==> src/rtl/ram_fetch_unit.sv <==
// Sequential byte-fetch engine: reads the word RAM in order, buffers bytes with their addresses, and
// streams them over valid/ready. Define FETCH_WRAP_EN to wrap at the top of memory instead of halting.
module ram_fetch_unit #(
    parameter int ADDR_W = 10,
    parameter int DATA_W = 8,
    parameter int DEPTH  = 4
) (
    input  logic                       CLK,
    input  logic                       RST,
    input  logic                       EN,
    input  logic                       JMP,
    input  logic [ADDR_W-1:0]          JMP_ADDR,
    output logic [ADDR_W-1:0]          RA,
    output logic                       RE,
    input  logic [DATA_W-1:0]          Q_IN,
    output logic [DATA_W-1:0]          OUT_DATA,
    output logic [ADDR_W-1:0]          OUT_ADDR,
    output logic                       OUT_VALID,
    input  logic                       OUT_READY,
    output logic [$clog2(DEPTH):0]     LEVEL,
    output logic                       HALT
);

    // state | meaning
    // IDLE  | EN low, no reads issued, FIFO still drains
    // FETCH | EN high, issuing one read per cycle while there is room
    // STOP  | halted after reading the top address, left only by JMP
    localparam logic [1:0] ST_IDLE  = 2'd0;
    localparam logic [1:0] ST_FETCH = 2'd1;
    localparam logic [1:0] ST_STOP  = 2'd2;

    localparam int PTR_W = $clog2(DEPTH);
    localparam int LVL_W = PTR_W + 1;

    logic [1:0]        state, state_nxt;
    logic [ADDR_W-1:0] pc;
    logic [PTR_W-1:0]  wr_ptr, rd_ptr;
    logic [LVL_W-1:0]  level;
    logic [DATA_W-1:0] fifo_data [DEPTH];
    logic [ADDR_W-1:0] fifo_addr [DEPTH];
    logic              run, pop, issue, top_stop;

    // Fetch permission is combinational on EN so the first read goes out in the cycle EN rises;
    // RST gates it so the read port goes quiet the moment reset is applied.
    assign run       = EN & (state != ST_STOP) & ~RST;
    assign OUT_VALID = (level != '0) & ~JMP;
    assign pop       = OUT_VALID & OUT_READY;
    assign issue     = run & ~JMP & ((level < LVL_W'(DEPTH)) | pop);

    assign RA       = pc;
    assign RE       = issue;
    assign LEVEL    = level;
    assign OUT_DATA = fifo_data[rd_ptr];
    assign OUT_ADDR = fifo_addr[rd_ptr];

`ifdef FETCH_WRAP_EN
    assign top_stop = 1'b0;
    assign HALT     = 1'b0;
`else
    assign top_stop = issue & (&pc);
    assign HALT     = (state == ST_STOP);
`endif

    always_comb begin
        state_nxt = state;
        if (JMP)
            state_nxt = EN ? ST_FETCH : ST_IDLE;
        else if (top_stop)
            state_nxt = ST_STOP;
        else if (state != ST_STOP)
            state_nxt = EN ? ST_FETCH : ST_IDLE;
    end

    always_ff @(posedge CLK or posedge RST) begin
        if (RST) begin
            state  <= ST_IDLE;
            pc     <= '0;
            wr_ptr <= '0;
            rd_ptr <= '0;
            level  <= '0;
        end else begin
            state <= state_nxt;
            if (JMP) begin
                pc     <= JMP_ADDR;
                wr_ptr <= '0;
                rd_ptr <= '0;
                level  <= '0;
            end else begin
                if (issue) begin
                    pc     <= pc + ADDR_W'(1);
                    wr_ptr <= wr_ptr + PTR_W'(1);
                end
                if (pop)
                    rd_ptr <= rd_ptr + PTR_W'(1);
                case ({issue, pop})
                    2'b10:   level <= level + LVL_W'(1);
                    2'b01:   level <= level - LVL_W'(1);
                    default: level <= level;
                endcase
            end
        end
    end

    // Payload storage needs no reset; entries are only observed once LEVEL covers them.
    always_ff @(posedge CLK) begin
        if (issue) begin
            fifo_data[wr_ptr] <= Q_IN;
            fifo_addr[wr_ptr] <= pc;
        end
    end

endmodule

==> config.mk <==
export PLATFORM = asap7
export DESIGN_NAME = ram_fetch_unit
export DESIGN_NICKNAME = d
export VERILOG_FILES = /design/src/rtl/ram_fetch_unit.sv
export SDC_FILE = /design/constraint.sdc
export NUM_CORES = 1
export LEC_CHECK = 0
export ABC_AREA = 1
export BUFFER_PORTS_ARGS = -buffer_cell BUFx4_ASAP7_75t_R
export CAP_MARGIN = 0
export CORE_UTILIZATION = 41
export CORNER = TC
export CTS_CLUSTER_SIZE = 12
export DETAILED_ROUTE_END_ITERATION = 6
export PLACE_DENSITY = 0.75
export SETUP_SLACK_MARGIN = 50.0
export SYNTH_ARGS = -nofsm -noshare
export SYNTH_HDL_FRONTEND = slang
export SYNTH_SLANG_ARGS = --single-unit
==> constraint.sdc <==
# times in ps, capacitances in fF
create_clock -name CLK -period 300 [get_ports CLK]
set_input_delay 30 -clock CLK [delete_from_list [all_inputs] [get_ports CLK]]
set_output_delay 30 -clock CLK [all_outputs]
set_load 5 [all_outputs]
After elaboration in Yosys (flattened, before gate mapping):

Memory sizes are Yosys's and may differ from the RTL's.
Index checks and enable logic that the tools add are counted.

* $add $sub $neg: 5
* $lt $le $gt $ge: 1
* equality and inequality tests: 4
* mux-type cells: 14
* bitwise operators: 10
* reductions and logical operators: 6

Operator list (number)
* $mux 10: 2
* $mux 2: 7
* $add 10x1->10 const B: 1
* $reduce_and 10->1: 1
* $reduce_bool 3->1: 3
* $and 1x1->1: 7
* $pmux 3 s2: 1
* $add 2x1->2 const B: 2
* $eq 2x2->1 const B: 2
* $reduce_bool 2->1: 2
* $add 3x1->3 const B: 1
* $lt 3x3->1 const B: 1
* $mux 1: 3
* $mux 3: 1
* $sub 3x1->3 const B: 1
* $eq 2x1->1 const B: 1
* $ne 2x2->1 const B: 1
* $not 1->1: 2
* $or 1x1->1: 1

* register bits: 19
* RAM bits: 72
* output and inout port bits: 34
* logic and storage cells: 47
* memories kept: 2

Memory list
* fifo_addr: words 4, bits a word 10, rd ports 1, clocked after memory_dff 0, write ports 1, RTL line 40 `logic [ADDR_W-1:0] fifo_addr [DEPTH];`
* fifo_data: words 4, bits a word 8, rd ports 1, clocked after memory_dff 0, write ports 1, RTL line 39 `logic [DATA_W-1:0] fifo_data [DEPTH];`

Depth between registers and ports, before layout:

Gate-level depths: netlist (run 1).

* depth in word-level cells: 8
* gate-level depth with buffers: 10
* depth with buffers taken out: 10

Worst setup path before layout (run 1):

OpenSTA, ideal clock, no wires.

* kind: register -> register
* start point: register level[1] (netlist: LEVEL[1])
* end point: register level[2] (netlist: LEVEL[2])
* data arrival time: 279.0 ps
* required time: 273.5 ps
* setup slack: -5.5 ps
* stages on the path, launching flop included: 10
* buffers on the path: 0
* clock period less this slack: 305.5 ps
* cell sequence: DFFASRHQNx1 -> NAND3x1 -> NAND3x1 -> NOR2x1 -> FAx1 -> XOR2x2 -> INVx1 -> OAI21x1 -> NAND3x1 -> AOI21x1

* cells in the longest elaborated chain, start to end: 8
* elaborated cells on any way between the ends: 13
* those cells by class: add/sub: 2; order compare: 1; eq/ne: 2; mux: 2; bitwise: 4; reduce/logical: 2

Ends and longest elaborated chain
* start, declared: RTL line 38 `logic [LVL_W-1:0] level;`
* start signal, assigned: RTL line 96 `2'b10: level <= level + LVL_W'(1);`
* start signal, assigned: RTL line 97 `2'b01: level <= level - LVL_W'(1);`
* start signal, assigned: RTL line 98 `default: level <= level;`
* $reduce_bool 3->1: RTL line 46 `assign OUT_VALID = (level != '0) & ~JMP;`
* $and 1x1->1: RTL line 46
* $and 1x1->1: RTL line 47 `assign pop = OUT_VALID & OUT_READY;`
* $or 1x1->1: RTL line 48 `assign issue = run & ~JMP & ((level < LVL_W'(DEPTH)) | pop);`
* $and 1x1->1: RTL line 48
* $eq 2x1->1 / $eq 2x2->1 (equally long branches): RTL line 95 `case ({issue, pop})`
* $pmux 3 s2: RTL line 95
* $mux 3: RTL line 83 `if (JMP) begin`

Parallel ways exist; a longest one is shown, timed or not.
A chain may end at the register's enable or synchronous reset.

Final worst setup path (run 1):

* start point: register rd_ptr[0]
* end point: output port OUT_ADDR[4]

* cells in the longest elaborated chain, start to end: 1

Ends and longest elaborated chain
* start, declared: RTL line 37 `logic [PTR_W-1:0] wr_ptr, rd_ptr;`
* start signal, assigned: RTL line 94 `rd_ptr <= rd_ptr + PTR_W'(1);`
* $mem_v2 4x10
* end, declared: RTL line 17 `output logic [ADDR_W-1:0] OUT_ADDR,`

No other way between the ends.

==> results of run 1 <==
## cell families (layout without fill, tap and decap cells)
family / Yosys count / after routing
XOR/XNOR: 6 / 6
other: 1 / 19
buffers and inverters: 82 / 206
flip-flops: 91 / 91
AND/OR/NAND/NOR: 206 / 206
AO/OA/AOI/OAI: 183 / 183
adder cells (fa/ha/maj): 1 / 1
## metal layers
| layer | wire length [um] | vias to the layer above | GRT usage | part of all wire |
|---|---|---|---|---|
| M4 | 251 | 38 | 0.0317 | 0.14 |
| M3 | 947 | 461 | 0.188 | 0.52 |
| M2 | 599 | 3122 | 0.194 | 0.33 |
| M7 | 0 | - | 0 | 0 |
| M1 | - | 2160 | - | - |
| M5 | 33 | 0 | 0.0194 | 0.018 |
| M6 | 0 | 0 | 0 | 0 |
## flip-flops by register name, indices dropped and copies added, names as in the netlist
name       count
LEVEL          3
RA            10
fifo_addr     40
fifo_data     32
rd_ptr         2
state          2
wr_ptr         2
## stage by stage
stage / setup slack, ps / util
global route: -25.2 / 0.547
floorplan: 13.7 / -
global placement: 18.8 / 0.466
finish: -13.5 / 0.547
detailed placement: 15.4 / 0.466
CTS: -12.0 / 0.512
## power groups by stage
| stage | Sequential (mW) | Combinational [mW] | Clock (mW) |
|---|---|---|---|
| 6_report | 0.589 | 0.960 | 0.251 |
| 5_1_grt | 0.594 | 0.993 | 0.261 |
| 4_1_cts | 0.588 | 0.918 | 0.249 |
| 3_5_place_dp | 0.607 | 0.797 | 0 |
| 3_3_place_gp | 0.604 | 0.791 | 0 |
| 2_1_floorplan | 0.601 | 0.612 | 0 |
## timing repair
action | CTS | global route
gates resized for setup | 93 | 64
hold endpoints to repair | 29 | 2
pin swaps | 40 | 38
endpoints found under the setup margin | 111 | 104
gates cloned | 5 | 12
setup buffers | 17 | 19
hold buffers | 11 | 2
## worst max-delay path, stage by stage (launching register included)
cell and delay [ps]:
DFFASRHQNx1 73, BUFx3 29, BUFx12f 20, AO21x1 24, AO21x1 25, NAND2x1 16
BUFx6f 22
## cell type report
class / count / area [um^2]
fill: 765 / 77.0
clock buffer: 13 / 1.79
multi-input combinational: 396 / 37.8
clock inverter: 3 / 0.292
tap: 96 / 2.80
timing repair buffer: 147 / 18.7
sequential: 91 / 28.2
inverter: 40 / 2.23
timing repair inverter: 3 / 0.437
tie: 19 / 0.831
## final timing paths
kind | from | end | slack [ps]
max in group asynchronous | RST | wr_ptr[0] | 262
min | JMP_ADDR[2] | RA[2] | 3
max | rd_ptr[0] | OUT_ADDR[4] | -13
min reg2reg | fifo_addr[1][2] | fifo_addr[1][2] | 63
max reg2reg | state[0] | RA[3] | 21
min in group asynchronous | RST | LEVEL[1] | 12
## layout by cell type, fill, tap and decap left out, types with 14 or more instances in the layout
cell type / Yosys / final
AO21x1: 151 / 150
BUFx12f: 4 / 17
BUFx2: 33 / 14
BUFx3: 2 / 39
BUFx4: 0 / 44
BUFx6f: 3 / 36
DFFASRHQNx1: 19 / 19
DFFHQNx1: 72 / 72
INVx1: 36 / 24
NAND2x1: 99 / 97
NOR2x1: 16 / 14
OAI21x1: 16 / 16
OR3x1: 76 / 76
TIEHIx1: 1 / 19
==> flow_summary.html, run 1 <==
<table>
<tr><th>Metric</th><th>Value</th></tr>
<tr><th colspan="2">Power</th></tr>
<tr><td>Switching component of the power</td><td>675 uW</td></tr>
<tr><td>Proportion of power drawn by combinational gates</td><td>0.533</td></tr>
<tr><td>Fraction of power spent switching nets</td><td>0.375</td></tr>
<tr><td>Leakage power total</td><td>91.6 nW</td></tr>
<tr><td>PD cells</td><td>19,300 mW/mm^2</td></tr>
<tr><td>Final total power</td><td>1.80 mW</td></tr>
<tr><td>Clock network power share</td><td>0.140</td></tr>
<tr><td>Int Pwr</td><td>1.13 mW</td></tr>
<tr><td>Seq pwr share</td><td>0.327</td></tr>
<tr><td>Peak supply drop</td><td>4710 uV</td></tr>
<tr><th colspan="2">STA</th></tr>
<tr><td>Timing-limited maximum frequency</td><td>3.19 GHz</td></tr>
<tr><td>Slew at the pin closest to its max-slew limit</td><td>149 ps</td></tr>
<tr><td>Period utilisation layout</td><td>1.04</td></tr>
<tr><td>Worst slew slack as a fraction of its limit</td><td>0.534</td></tr>
<tr><td>Unrepaired setup endpoints after global routing</td><td>yes</td></tr>
<tr><td>Pins Over Slew Limit</td><td>0</td></tr>
<tr><td>Setup TNS</td><td>-192 ps</td></tr>
<tr><td>Number of setup violations in the final report</td><td>18</td></tr>
<tr><td>Final worst-path setup slack</td><td>-13.5 ps</td></tr>
<tr><td>Worst slack on hold paths</td><td>2.80 ps</td></tr>
<tr><td>Clk_skew</td><td>4.74 ps</td></tr>
<tr><td>Minimum period implied by the final worst setup slack</td><td>approximately 310 ps</td></tr>
<tr><td>Final hold violation count</td><td>0</td></tr>
<tr><th colspan="2">Layout</th></tr>
<tr><td>Post-route cell area</td><td>93.1 um^2</td></tr>
<tr><td>Fraction of layout cells with a size suffix above 1</td><td>0.291</td></tr>
<tr><td>Number of nets in the layout</td><td>731</td></tr>
<tr><td>Area Overhead vs Synth</td><td>30.8%</td></tr>
<tr><td>Antenna diodes</td><td>0</td></tr>
<tr><td>Non-filler cells, final</td><td>808</td></tr>
<tr><th colspan="2">Placed design</th></tr>
<tr><td>Placed insts</td><td>726</td></tr>
<tr><td>I/O Buffers</td><td>56</td></tr>
<tr><td>Total half-perimeter wirelength after legalization and detailed placement</td><td>1000 um</td></tr>
<tr><td>Placer Congestion</td><td>0.540</td></tr>
<tr><td>Placed Area</td><td>79.3 um^2</td></tr>
<tr><th colspan="2">Logic synthesis</th></tr>
<tr><td>Total standard cell area after synthesis</td><td>between 70 and 80 um^2</td></tr>
<tr><td>Share of async-settable or async-resettable flops after synthesis</td><td>0.209</td></tr>
<tr><td>Sequential share of the synthesized area</td><td>0.396</td></tr>
<tr><td>Number of instances in the synthesized netlist</td><td>570</td></tr>
<tr><td>Combinational family with the most area after synthesis</td><td>simple AND/OR/NAND/NOR gates</td></tr>
<tr><td>Area share of xor/xnor cells in the synthesized design</td><td>0.0135</td></tr>
<tr><td>Most frequently used cell type in the post-synthesis netlist</td><td>AO21x1</td></tr>
<tr><td>Avg Synthesized Cell Area</td><td>0.125 um^2</td></tr>
<tr><td>Yosys warning total</td><td>1</td></tr>
<tr><td>Fraction of the mapped netlist area in adder cells</td><td>0.00287</td></tr>
<tr><td>Yosys top cell by area</td><td>DFFHQNx1</td></tr>
<tr><td>Most used flip-flop cell after synthesis</td><td>DFFHQNx1</td></tr>
<tr><td>Top cell type's share of synthesized area</td><td>0.295</td></tr>
<tr><td>Most used standard cells in the synthesized netlist</td><td>AO21x1, NAND2x1, OR3x1</td></tr>
<tr><td>Area fraction in compound gates after synthesis</td><td>0.241</td></tr>
<tr><td>Top cells by area in the synthesized netlist</td><td>DFFHQNx1, AO21x1, NAND2x1</td></tr>
<tr><td>Synthesis-stage register bit count</td><td>91</td></tr>
<tr><td>Unique cell type count in the Yosys netlist</td><td>28</td></tr>
<tr><td>Area fraction in and, or, nand and nor cells after synthesis</td><td>0.262</td></tr>
<tr><th colspan="2">Floorplanning</th></tr>
<tr><td>Die span in x</td><td>15.2 um</td></tr>
<tr><td>Die extent in y</td><td>15.2 um</td></tr>
<tr><td>FP Rows</td><td>48</td></tr>
<tr><td>Starting density of the core</td><td>0.418</td></tr>
<tr><td>Die area</td><td>230 um^2</td></tr>
<tr><td>Boundary Pins</td><td>between 50 and 60</td></tr>
<tr><td>Standard cell core area</td><td>170 um^2</td></tr>
<tr><th colspan="2">Worst hold path</th></tr>
<tr><td>Worst Hold Depth</td><td>4</td></tr>
<tr><td>Path class of the lowest-slack min-delay path</td><td>input pin to flop</td></tr>
<tr><th colspan="2">Clocking</th></tr>
<tr><td>Number of sinks on the clock net</td><td>91</td></tr>
<tr><td>TritonCTS clock tree</td><td>done</td></tr>
<tr><td>Max Buffers Root-to-Sink</td><td>2</td></tr>
<tr><td>Reg clk slew, reported paths</td><td>~28 ps</td></tr>
<tr><td>Number of H-tree levels</td><td>3</td></tr>
<tr><td>Source-to-sink clock delay at the later pin of the worst-skew pair</td><td>67 ps</td></tr>
<tr><td>TritonCTS Buffers</td><td>9</td></tr>
<tr><td>Root cell of the clock tree</td><td>BUFx4</td></tr>
<tr><th colspan="2">Worst setup path</th></tr>
<tr><td>Count of cells along the worst register-to-register path</td><td>10</td></tr>
<tr><td>Required time reported for the critical path endpoint</td><td>270 ps</td></tr>
<tr><td>Type of origin of the critical path</td><td>flop</td></tr>
<tr><td>Worst-path fanout max</td><td>20</td></tr>
<tr><td>Class of the most critical setup path</td><td>flop to output port</td></tr>
<tr><td>Critical path capture point type</td><td>output port</td></tr>
<tr><td>Data arrival time of the worst path</td><td>283 ps</td></tr>
<tr><th colspan="2">Detailed routing</th></tr>
<tr><td>Avg Vias per Cell</td><td>7.15</td></tr>
<tr><td>Final ANT Viol Nets</td><td>0</td></tr>
<tr><td>Total wire length</td><td>1830 um</td></tr>
<tr><td>Detailed Route Iter0 Violations</td><td>170</td></tr>
<tr><td>1st-pass router iterations</td><td>4</td></tr>
<tr><td>Routed wire length per instance</td><td>2.27 um</td></tr>
<tr><td>Post-detailed-route DRC marker count</td><td>0</td></tr>
<tr><td>Total number of vias</td><td>between 5,000 and 6,000</td></tr>
<tr><th colspan="2">GRT</th></tr>
<tr><td>Global route overflow</td><td>0</td></tr>
<tr><td>Maximum number of pins on one net before global-route repair</td><td>40</td></tr>
<tr><td>Number of global-route vias before repair</td><td>~5,200</td></tr>
<tr><td>Wire length of the first global-routing pass</td><td>2600 um</td></tr>
<tr><td>Total routing resource utilization after global routing</td><td>0.0893</td></tr>
<tr><th colspan="2">Flow run</th></tr>
<tr><td>Max-cap violations</td><td>0</td></tr>
<tr><th colspan="2">Outcome</th></tr>
<tr><td>Status</td><td>complete, but fails checks</td></tr>
<tr><td>Violated checks</td><td>negative setup slack</td></tr>
</table>
No activity file was read; power rests on OpenSTA's default activity.
==> run 2: changes to the inputs <==
RECOVER_POWER = 100   (was default)
==> run 2 against run 1 <==
  * The run still ends with negative setup slack unresolved
  * Largest power group unchanged
  * Worst hold slack improved by 0.46 ps
  * First-iteration DRC count down 10%
  * Fmax rose by 0.22%
  * Die area unchanged
  * Power decreased by 0.82%
  * Non-clock buffer count is the same
  * Count of clock-buffer cells in the layout did not move
  * Combinational power is 1% lower
  * Clock power hardly changed
  * Routed wire length decreased by 0.11%
  * Sequential power is essentially flat
  * Via count grew 0.17%
==> flow_summary.html, run 2 (synthesis gave the netlist of run 1 again) <==
<table>
<tr><th>Metric</th><th>Value</th></tr>
<tr><th colspan="2">Outcome</th></tr>
<tr><td>Status</td><td>complete, but fails checks</td></tr>
<tr><td>Violated checks</td><td>negative setup slack</td></tr>
<tr><th colspan="2">Power</th></tr>
<tr><td>Peak supply drop</td><td>4690 uV (-0.33%)</td></tr>
<tr><td>Int Pwr</td><td>1.12 mW (-0.84%)</td></tr>
<tr><td>Leakage power total</td><td>89.0 nW (-2.8%)</td></tr>
<tr><td>Proportion of power drawn by combinational gates</td><td>0.530 (-0.003)</td></tr>
<tr><td>Switching component of the power</td><td>670 uW (-0.77%)</td></tr>
<tr><td>PD cells</td><td>19,400 mW/mm^2 (+0.43%)</td></tr>
<tr><td>Fraction of power spent switching nets</td><td>0.375 (about the same)</td></tr>
<tr><td>Seq pwr share</td><td>0.330 (+0.003)</td></tr>
<tr><td>Clock network power share</td><td>0.140 (about the same)</td></tr>
<tr><th colspan="2">GRT</th></tr>
<tr><td>Total routing resource utilization after global routing</td><td>0.0893 (unchanged)</td></tr>
<tr><td>Wire length of the first global-routing pass</td><td>2600 um (unchanged)</td></tr>
<tr><td>Maximum number of pins on one net before global-route repair</td><td>40 (unchanged)</td></tr>
<tr><td>Number of global-route vias before repair</td><td>5,219 (unchanged)</td></tr>
<tr><td>Global route overflow</td><td>0 (unchanged)</td></tr>
<tr><th colspan="2">Clocking</th></tr>
<tr><td>Reg clk slew, reported paths</td><td>28 ps (about the same)</td></tr>
<tr><td>Max Buffers Root-to-Sink</td><td>2 (unchanged)</td></tr>
<tr><td>TritonCTS Buffers</td><td>9 (unchanged)</td></tr>
<tr><td>Number of sinks on the clock net</td><td>91 (unchanged)</td></tr>
<tr><td>Number of H-tree levels</td><td>3 (unchanged)</td></tr>
<tr><td>Root cell of the clock tree</td><td>BUFx4</td></tr>
<tr><td>TritonCTS clock tree</td><td>done</td></tr>
<tr><td>Source-to-sink clock delay at the later pin of the worst-skew pair</td><td>67 ps (about the same)</td></tr>
<tr><th colspan="2">Floorplanning</th></tr>
<tr><td>Die area</td><td>230 um^2 (unchanged)</td></tr>
<tr><td>Starting density of the core</td><td>0.418 (unchanged)</td></tr>
<tr><td>Die extent in y</td><td>15.2 um (unchanged)</td></tr>
<tr><td>Standard cell core area</td><td>170 um^2 (unchanged)</td></tr>
<tr><td>Boundary Pins</td><td>57 (unchanged)</td></tr>
<tr><td>FP Rows</td><td>48 (unchanged)</td></tr>
<tr><td>Die span in x</td><td>15.2 um (unchanged)</td></tr>
<tr><th colspan="2">Detailed routing</th></tr>
<tr><td>Total wire length</td><td>1830 um (-0.11%)</td></tr>
<tr><td>Post-detailed-route DRC marker count</td><td>0 (unchanged)</td></tr>
<tr><td>Amount of wire on M4 after detailed routing</td><td>255 um (+1.6%)</td></tr>
<tr><td>1st-pass router iterations</td><td>4 (unchanged)</td></tr>
<tr><td>Routed wire length per instance</td><td>2.26 um (-0.11%)</td></tr>
<tr><td>Wire length on M3</td><td>944 um (-0.32%)</td></tr>
<tr><td>Avg Vias per Cell</td><td>7.17 (+0.17%)</td></tr>
<tr><td>Highest metal used</td><td>M5</td></tr>
<tr><td>Final ANT Viol Nets</td><td>0 (unchanged)</td></tr>
<tr><td>Total number of vias</td><td>5,791 (+0.17%)</td></tr>
<tr><td>Detailed Route Iter0 Violations</td><td>153 (-10%)</td></tr>
<tr><td>Wl on M2</td><td>598 um (-0.17%)</td></tr>
<tr><th colspan="2">STA</th></tr>
<tr><td>Slew at the pin closest to its max-slew limit</td><td>145 ps (-3.60 ps)</td></tr>
<tr><td>Minimum period implied by the final worst setup slack</td><td>313 ps (-0.698 ps)</td></tr>
<tr><td>Unrepaired setup endpoints after global routing</td><td>yes</td></tr>
<tr><td>Worst slew slack as a fraction of its limit</td><td>0.546 (+0.0113)</td></tr>
<tr><td>Final worst-path setup slack</td><td>-12.8 ps (+0.698 ps)</td></tr>
<tr><td>Final hold violation count</td><td>0 (unchanged)</td></tr>
<tr><td>Number of setup violations in the final report</td><td>81 (+63)</td></tr>
<tr><td>Period utilisation layout</td><td>1.04 (-0.00233)</td></tr>
<tr><td>Worst slack on hold paths</td><td>3.26 ps (+0.461 ps)</td></tr>
<tr><td>Timing-limited maximum frequency</td><td>3.20 GHz (+0.22%)</td></tr>
<tr><td>Pins Over Slew Limit</td><td>0 (unchanged)</td></tr>
<tr><td>Clk_skew</td><td>4.49 ps (-0.250 ps)</td></tr>
<tr><th colspan="2">Layout</th></tr>
<tr><td>Fraction of layout cells with a size suffix above 1</td><td>0.279 (-0.0112)</td></tr>
<tr><td>Most used cells in the layout excluding fill and tap cells</td><td>AO21x1, NAND2x1, OR3x1</td></tr>
<tr><td>Largest register by flop count</td><td>fifo_addr</td></tr>
<tr><td>Number of nets in the layout</td><td>731 (unchanged)</td></tr>
<tr><td>Largest register FFs</td><td>40 (unchanged)</td></tr>
<tr><td>Antenna diodes</td><td>0 (unchanged)</td></tr>
<tr><td>Non-filler cells, final</td><td>808 (unchanged)</td></tr>
<tr><td>Most frequent standard cell in the layout excluding fill and tap cells</td><td>AO21x1</td></tr>
<tr><td>Area Overhead vs Synth</td><td>29.2%</td></tr>
<tr><th colspan="2">Flow run</th></tr>
<tr><td>Max-cap violations</td><td>0 (unchanged)</td></tr>
<tr><th colspan="2">Worst setup path</th></tr>
<tr><td>Type of origin of the critical path</td><td>flop</td></tr>
<tr><td>Critical path capture point type</td><td>flop</td></tr>
<tr><td>Required time reported for the critical path endpoint</td><td>349 ps (+79 ps)</td></tr>
<tr><td>Worst-path fanout max</td><td>6 (-70%)</td></tr>
<tr><td>Data arrival time of the worst path</td><td>361 ps (+78 ps)</td></tr>
<tr><td>Class of the most critical setup path</td><td>flop to flop</td></tr>
<tr><th colspan="2">Placed design</th></tr>
<tr><td>Total half-perimeter wirelength after legalization and detailed placement</td><td>1000 um (unchanged)</td></tr>
<tr><td>Placer Congestion</td><td>0.540 (unchanged)</td></tr>
<tr><td>Placed insts</td><td>726 (unchanged)</td></tr>
<tr><td>I/O Buffers</td><td>56 (unchanged)</td></tr>
<tr><th colspan="2">Worst hold path</th></tr>
<tr><td>Path class of the lowest-slack min-delay path</td><td>input pin to flop</td></tr>
</table>
[run 2: final cells by class]
cell class                 count  area [um^2]
multi-input combinational    396         37.5
inverter                      40         2.14
tie                           19        0.831
sequential                    91         28.2
timing repair inverter         3        0.437
clock inverter                 3        0.292
timing repair buffer         147         17.9
clock buffer                  13         1.79
tap                           96         2.80
fill                         794         78.1
[run 2: repair_timing]
item                                    4_1_cts  5_1_grt
pin swaps                                    40       38
hold buffers                                 11        2
gates resized for setup                      93       64
endpoints found under the hold margin        29        2
cloned                                        5       12
endpoints found under the setup margin      111      104
setup buffers                                17       19
[run 2: worst paths after layout]
check	slack [ps]	to	startpoint	cells past startpoint
max	-13	RA[3]	state[0]	10
min	3	RA[2]	JMP_ADDR[2]	4
max reg2reg	-13	RA[3]	state[0]	10
min reg2reg	63	fifo_addr[1][2]	fifo_addr[1][2]	2
max in group asynchronous	241	wr_ptr[0]	RST	4
min in group asynchronous	26	LEVEL[0]	RST	4
[run 2: worst max-delay path, stage by stage, from the launching register on]
cell and delay, ps:
DFFASRHQNx1 64, INVx2 11, NOR2x1 19, INVx2 15
AND3x1 39, BUFx2 30, BUFx6f 30, INVx13 14
BUFx12f 23, OR3x1 29, NAND2x1 13
[run 2: power groups by stage]
| stage | Clock [mW] | Combinational (mW) | Sequential [mW] |
|---|---|---|---|
| floorplan | 0 | 0.612 | 0.601 |
| global placement | 0 | 0.791 | 0.604 |
| detailed placement | 0 | 0.797 | 0.607 |
| CTS | 0.249 | 0.918 | 0.588 |
| global route | 0.261 | 0.980 | 0.594 |
| finish | 0.251 | 0.946 | 0.589 |
[run 2: metal layers]
layer,track usage,vias up
M2,0.194,3129
M1,-,2160
M7,0,-
M5,0.0194,0
M6,0,0
M3,0.188,463
M4,0.0317,39
[run 2: metrics by stage]
step | setup WS, ps | setup TNS (ps) | area, um^2 | power [mW] | util
global placement | 18.8 | 0 | 79.3 | 1.39 | 0.466
floorplan | 13.7 | 0 | 72.1 | 1.21 | -
finish | -12.8 | -420 | 91.9 | 1.79 | 0.541
CTS | -12.0 | -140 | 87.1 | 1.75 | 0.512
detailed placement | 15.4 | 0 | 79.3 | 1.40 | 0.466
global route | -25.2 | -1196 | 91.9 | 1.83 | 0.541
==> run 3: changes to the inputs <==
ABC_AREA = default   (was 1)
==> run 3 against run 2 <==
  * The run still ends with negative setup slack unresolved
  * Count of clock-buffer cells in the layout shrank 2
  * Combinational power shrank 56%
  * Flip-flop and latch count is the same
  * Worst hold slack gained 0.88 ps
  * Non-clock buffer count grew 14
  * Setup slack lost 3.0 ps
  * Synthesized area shrank 9.1%
  * Sequential power shrank 16%
  * Via count shrank 10%
  * Clock skew shrank 0.26 ps
  * Critical path depth shrank 5
  * Register-to-register slack gained 2 ps
  * Critical path type is now flop to output port
  * Critical endpoint is now OUT_ADDR[8]
  * Largest cell class unchanged
==> flow_summary.html, run 3 <==
<table>
<tr><th>Metric</th><th>Value</th></tr>
<tr><th colspan="2">Flow run</th></tr>
<tr><td>Max-cap violations</td><td>0 (unchanged)</td></tr>
<tr><th colspan="2">STA</th></tr>
<tr><td>Slew at the pin closest to its max-slew limit</td><td>87.4 ps (-58.0 ps)</td></tr>
<tr><td>Unrepaired setup endpoints after global routing</td><td>yes</td></tr>
<tr><td>Pins Over Slew Limit</td><td>0 (unchanged)</td></tr>
<tr><td>Setup TNS</td><td>-266 ps (+153 ps)</td></tr>
<tr><td>Minimum period implied by the final worst setup slack</td><td>316 ps (+3.00 ps)</td></tr>
<tr><td>Final hold violation count</td><td>0 (unchanged)</td></tr>
<tr><td>Clk_skew</td><td>4.23 ps (-0.260 ps)</td></tr>
<tr><td>Final worst-path setup slack</td><td>-15.8 ps (-3.00 ps)</td></tr>
<tr><td>Timing-limited maximum frequency</td><td>3.17 GHz (-0.95%)</td></tr>
<tr><td>Period utilisation layout</td><td>1.05 (+0.0100)</td></tr>
<tr><td>Number of setup violations in the final report</td><td>27 (-67%)</td></tr>
<tr><td>Worst slew slack as a fraction of its limit</td><td>0.727 (+0.181)</td></tr>
<tr><th colspan="2">Floorplanning</th></tr>
<tr><td>Die extent in y</td><td>14.6 um (-4.0%)</td></tr>
<tr><td>Standard cell core area</td><td>156 um^2 (-8.5%)</td></tr>
<tr><td>Starting density of the core</td><td>0.416 (-0.00273)</td></tr>
<tr><td>Die span in x</td><td>14.6 um (-4.0%)</td></tr>
<tr><td>FP Rows</td><td>46 (-4.2%)</td></tr>
<tr><td>Boundary Pins</td><td>57 (unchanged)</td></tr>
<tr><td>Die area</td><td>212 um^2 (-7.9%)</td></tr>
<tr><th colspan="2">Layout</th></tr>
<tr><td>Number of nets in the layout</td><td>684 (-6.4%)</td></tr>
<tr><td>Largest register by flop count</td><td>fifo_addr</td></tr>
<tr><td>Largest register FFs</td><td>40 (unchanged)</td></tr>
<tr><td>Post-route cell area</td><td>90.5 um^2 (-1.6%)</td></tr>
<tr><td>Antenna diodes</td><td>0 (unchanged)</td></tr>
<tr><td>Most frequent standard cell in the layout excluding fill and tap cells</td><td>AO21x1</td></tr>
<tr><td>Fraction of layout cells with a size suffix above 1</td><td>0.472 (+0.193)</td></tr>
<tr><td>Fraction of the core area covered by cells at the end of the flow</td><td>0.582 (+0.0410)</td></tr>
<tr><td>Most used cells in the layout excluding fill and tap cells</td><td>AO21x1, DFFHQNx1, INVx1</td></tr>
<tr><td>Non-filler cells, final</td><td>757 (-6.3%)</td></tr>
<tr><td>Area Overhead vs Synth</td><td>39.9%</td></tr>
<tr><th colspan="2">GRT</th></tr>
<tr><td>Maximum number of pins on one net before global-route repair</td><td>26 (-35%)</td></tr>
<tr><td>Global route overflow</td><td>0 (unchanged)</td></tr>
<tr><td>Wire length of the first global-routing pass</td><td>2470 um (-4.9%)</td></tr>
<tr><td>Total routing resource utilization after global routing</td><td>0.0930 (+0.00372)</td></tr>
<tr><td>GR Layer Usage M2</td><td>0.199 (+0.00571)</td></tr>
<tr><td>M4 Track Usage GR</td><td>0.0231 (-0.00864)</td></tr>
<tr><td>Number of global-route vias before repair</td><td>4,881 (-6.5%)</td></tr>
<tr><td>M3 capacity usage during global routing</td><td>0.202 (+0.0135)</td></tr>
<tr><td>GRT busiest layer</td><td>M3</td></tr>
<tr><th colspan="2">Placed design</th></tr>
<tr><td>I/O Buffers</td><td>56 (unchanged)</td></tr>
<tr><td>Placer Congestion</td><td>0.524 (-2.9%)</td></tr>
<tr><td>Total half-perimeter wirelength after legalization and detailed placement</td><td>832 um (-17%)</td></tr>
<tr><td>Placed insts</td><td>663 (-8.7%)</td></tr>
<tr><td>Setup slack at placement</td><td>-7.67 ps (-23.0 ps)</td></tr>
<tr><td>Placed Area</td><td>73.7 um^2 (-7.0%)</td></tr>
<tr><th colspan="2">Power</th></tr>
<tr><td>Seq pwr share</td><td>0.420 (+0.090)</td></tr>
<tr><td>Fraction of power spent switching nets</td><td>0.329 (-0.0457)</td></tr>
<tr><td>Int Pwr</td><td>791 uW (-29%)</td></tr>
<tr><td>PD cells</td><td>13,000 mW/mm^2 (-33%)</td></tr>
<tr><td>Clock network power share</td><td>0.226 (+0.086)</td></tr>
<tr><td>Switching component of the power</td><td>388 uW (-42%)</td></tr>
<tr><td>Proportion of power drawn by combinational gates</td><td>0.354 (-0.176)</td></tr>
<tr><td>Leakage power total</td><td>95.6 nW (+7.4%)</td></tr>
<tr><td>Peak supply drop</td><td>4180 uV (-11%)</td></tr>
<tr><th colspan="2">Detailed routing</th></tr>
<tr><td>Detailed Route Iter0 Violations</td><td>86 (-44%)</td></tr>
<tr><td>Total wire length</td><td>1620 um (-11%)</td></tr>
<tr><td>Routed wire length per instance</td><td>2.14 um (-5.3%)</td></tr>
<tr><td>Avg Vias per Cell</td><td>6.88 (-4.0%)</td></tr>
<tr><td>Post-detailed-route DRC marker count</td><td>0 (unchanged)</td></tr>
<tr><td>Final ANT Viol Nets</td><td>0 (unchanged)</td></tr>
<tr><td>1st-pass router iterations</td><td>2 (-2)</td></tr>
<tr><td>Total number of vias</td><td>5,208 (-10%)</td></tr>
<tr><th colspan="2">Clocking</th></tr>
<tr><td>TritonCTS clock tree</td><td>done</td></tr>
<tr><td>Number of H-tree levels</td><td>3 (unchanged)</td></tr>
<tr><td>TritonCTS Buffers</td><td>9 (unchanged)</td></tr>
<tr><td>Max Buffers Root-to-Sink</td><td>2 (unchanged)</td></tr>
<tr><td>Source-to-sink clock delay at the later pin of the worst-skew pair</td><td>66 ps (about the same)</td></tr>
<tr><td>Reg clk slew, reported paths</td><td>28 ps (about the same)</td></tr>
<tr><td>Number of sinks on the clock net</td><td>91 (unchanged)</td></tr>
<tr><td>Root cell of the clock tree</td><td>BUFx4</td></tr>
<tr><th colspan="2">Logic synthesis</th></tr>
<tr><td>Unique cell type count in the Yosys netlist</td><td>31 (+11%)</td></tr>
<tr><td>Avg Synthesized Cell Area</td><td>0.127 um^2 (+2.0%)</td></tr>
<tr><td>Total standard cell area after synthesis</td><td>64.7 um^2 (-9.1%)</td></tr>
<tr><td>Top cell type's share of synthesized area</td><td>0.325 (+0.0295)</td></tr>
<tr><td>Synthesis-stage register bit count</td><td>91 (unchanged)</td></tr>
<tr><td>Top cells by area in the synthesized netlist</td><td>DFFHQNx1, DFFASRHQNx1, AO21x1</td></tr>
<tr><td>Share of async-settable or async-resettable flops after synthesis</td><td>0.209 (unchanged)</td></tr>
<tr><td>Combinational family with the most area after synthesis</td><td>compound AO/OA/AOI/OAI gates</td></tr>
<tr><td>Yosys top cell by area</td><td>DFFHQNx1</td></tr>
<tr><td>Yosys warning total</td><td>1 (unchanged)</td></tr>
<tr><td>Most frequently used cell type in the post-synthesis netlist</td><td>AO21x1</td></tr>
<tr><td>Area fraction in and, or, nand and nor cells after synthesis</td><td>0.202 (-0.0603)</td></tr>
<tr><td>Most used standard cells in the synthesized netlist</td><td>AO21x1, DFFHQNx1, INVx1</td></tr>
<tr><td>Area share of xor/xnor cells in the synthesized design</td><td>0.00248 (-0.0110)</td></tr>
<tr><td>Area fraction in compound gates after synthesis</td><td>0.267 (+0.0261)</td></tr>
<tr><td>Sequential share of the synthesized area</td><td>0.436 (+0.0397)</td></tr>
<tr><td>Fraction of the mapped netlist area in adder cells</td><td>0.00316 (+0.000287)</td></tr>
<tr><td>Number of instances in the synthesized netlist</td><td>508 (-11%)</td></tr>
<tr><td>Most used flip-flop cell after synthesis</td><td>DFFHQNx1</td></tr>
<tr><th colspan="2">Worst setup path</th></tr>
<tr><td>Critical path buffers and inverters</td><td>3 (-3)</td></tr>
<tr><td>Critical path capture point type</td><td>output port</td></tr>
<tr><td>Critical path's slowest cell</td><td>DFFASRHQNx1</td></tr>
<tr><td>Type of origin of the critical path</td><td>flop</td></tr>
<tr><td>Required time reported for the critical path endpoint</td><td>270 ps (-79 ps)</td></tr>
<tr><td>Count of cells along the worst register-to-register path</td><td>9 (-1)</td></tr>
<tr><td>Cell chain of the critical path</td><td>BUFx6f -&gt; BUFx4 -&gt; AO21x1 -&gt; AO21x1 -&gt; BUFx6f</td></tr>
<tr><td>Worst reg2reg path startpoint</td><td>state[0]</td></tr>
<tr><td>Worst-path fanout max</td><td>12 (+6)</td></tr>
<tr><td>Data arrival time of the worst path</td><td>286 ps (-76 ps)</td></tr>
<tr><td>Class of the most critical setup path</td><td>flop to output port</td></tr>
<tr><td>Highest cell delay on the worst timing path</td><td>72 ps (+8 ps)</td></tr>
<tr><td>Setup slack on the worst flop-to-flop path</td><td>-10 ps (+2 ps)</td></tr>
<tr><td>Capturing point of the worst reg2reg path</td><td>fifo_data[2][6]</td></tr>
<tr><td>Cell family with most CP delay</td><td>buffers and inverters</td></tr>
<tr><td>Critical path launch point</td><td>rd_ptr[0]</td></tr>
<tr><th colspan="2">Outcome</th></tr>
<tr><td>Status</td><td>complete, but fails checks</td></tr>
<tr><td>Violated checks</td><td>negative setup slack</td></tr>
<tr><th colspan="2">Worst hold path</th></tr>
<tr><td>Worst hold path endpoint</td><td>RA[5]</td></tr>
<tr><td>Hold wc startpoint</td><td>JMP_ADDR[5]</td></tr>
<tr><td>Path class of the lowest-slack min-delay path</td><td>input pin to flop</td></tr>
<tr><td>Worst Hold Depth</td><td>3 (-1)</td></tr>
</table>
run 3: cell type report:
cell class              count  area (um^2)
fillers                   687         65.1
multi-input cells         315         34.8
flip-flops and latches     91         28.2
repair buffers            161         18.8
inverters                  63         2.93
well taps                  92         2.68
clock buffers              11         1.79
tie cells                  19        0.831
clock inverters             5        0.467
run 3: metrics by stage:
| stage | power [mW] | hold slack, ps |
|---|---|---|
| CTS | 1.16 | 2.79 |
| global route | 1.21 | 1.06 |
| detailed placement | 0.837 | 54.9 |
| finish | 1.18 | 4.14 |
| floorplan | 0.751 | 22.3 |
| global placement | 0.831 | 54.3 |
run 3: logic make-up after synthesis:
family,count (synthesis)
AOI/OAI and AO/OA,165
and+or+nand+nor,148
buffers and inverters,101
DFF,91
xor gates and xnor gates,1
adders and majority gates,1
other,1
run 3: worst max path at each step:
| stage | to | slack (ps) | cells past startpoint |
|---|---|---|---|
| after floorplan | LEVEL[1] | -21 | 8 |
| after global placement | LEVEL[1] | 0.9 | 7 |
| after detailed placement | LEVEL[1] | -8 | 7 |
| after CTS | OUT_DATA[7] | -13 | 5 |
| after global routing | OUT_ADDR[8] | -25 | 6 |
| final | OUT_ADDR[8] | -16 | 5 |
run 3: power groups by stage:
stage	clock network, mW	registers, mW	logic (mW)
2_1_floorplan	0	0.497	0.254
3_3_place_gp	0	0.500	0.331
3_5_place_dp	0	0.502	0.335
4_1_cts	0.264	0.495	0.403
5_1_grt	0.277	0.499	0.433
6_report	0.266	0.495	0.418
run 3: worst reg2reg max path: stages (launching register included):
cell and delay [ps]:
DFFASRHQNx1 60, INVx1 15, OA211x2 32, BUFx2 23, BUFx2 26, BUFx6f 20
AND4x1 55, BUFx6f 38, NOR2x2 16, AO21x1 24
run 3: timing repair:
action / in CTS / in global routing
gates cloned: 21 / 3
gates resized for setup: 189 / 50
hold buffers: 15 / 1
endpoints found under the hold margin: 57 / 1
pin swaps: 33 / 23
setup buffers: 21 / 17
endpoints found under the setup margin: 104 / 118
run 3: per-layer routing:
| metal | routed length (um) | vias up |
|---|---|---|
| M1 | - | 1952 |
| M2 | 559 | 2873 |
| M3 | 858 | 335 |
| M4 | 165 | 48 |
| M5 | 39 | 0 |
| M6 | 0 | 0 |
| M7 | 0 | - |
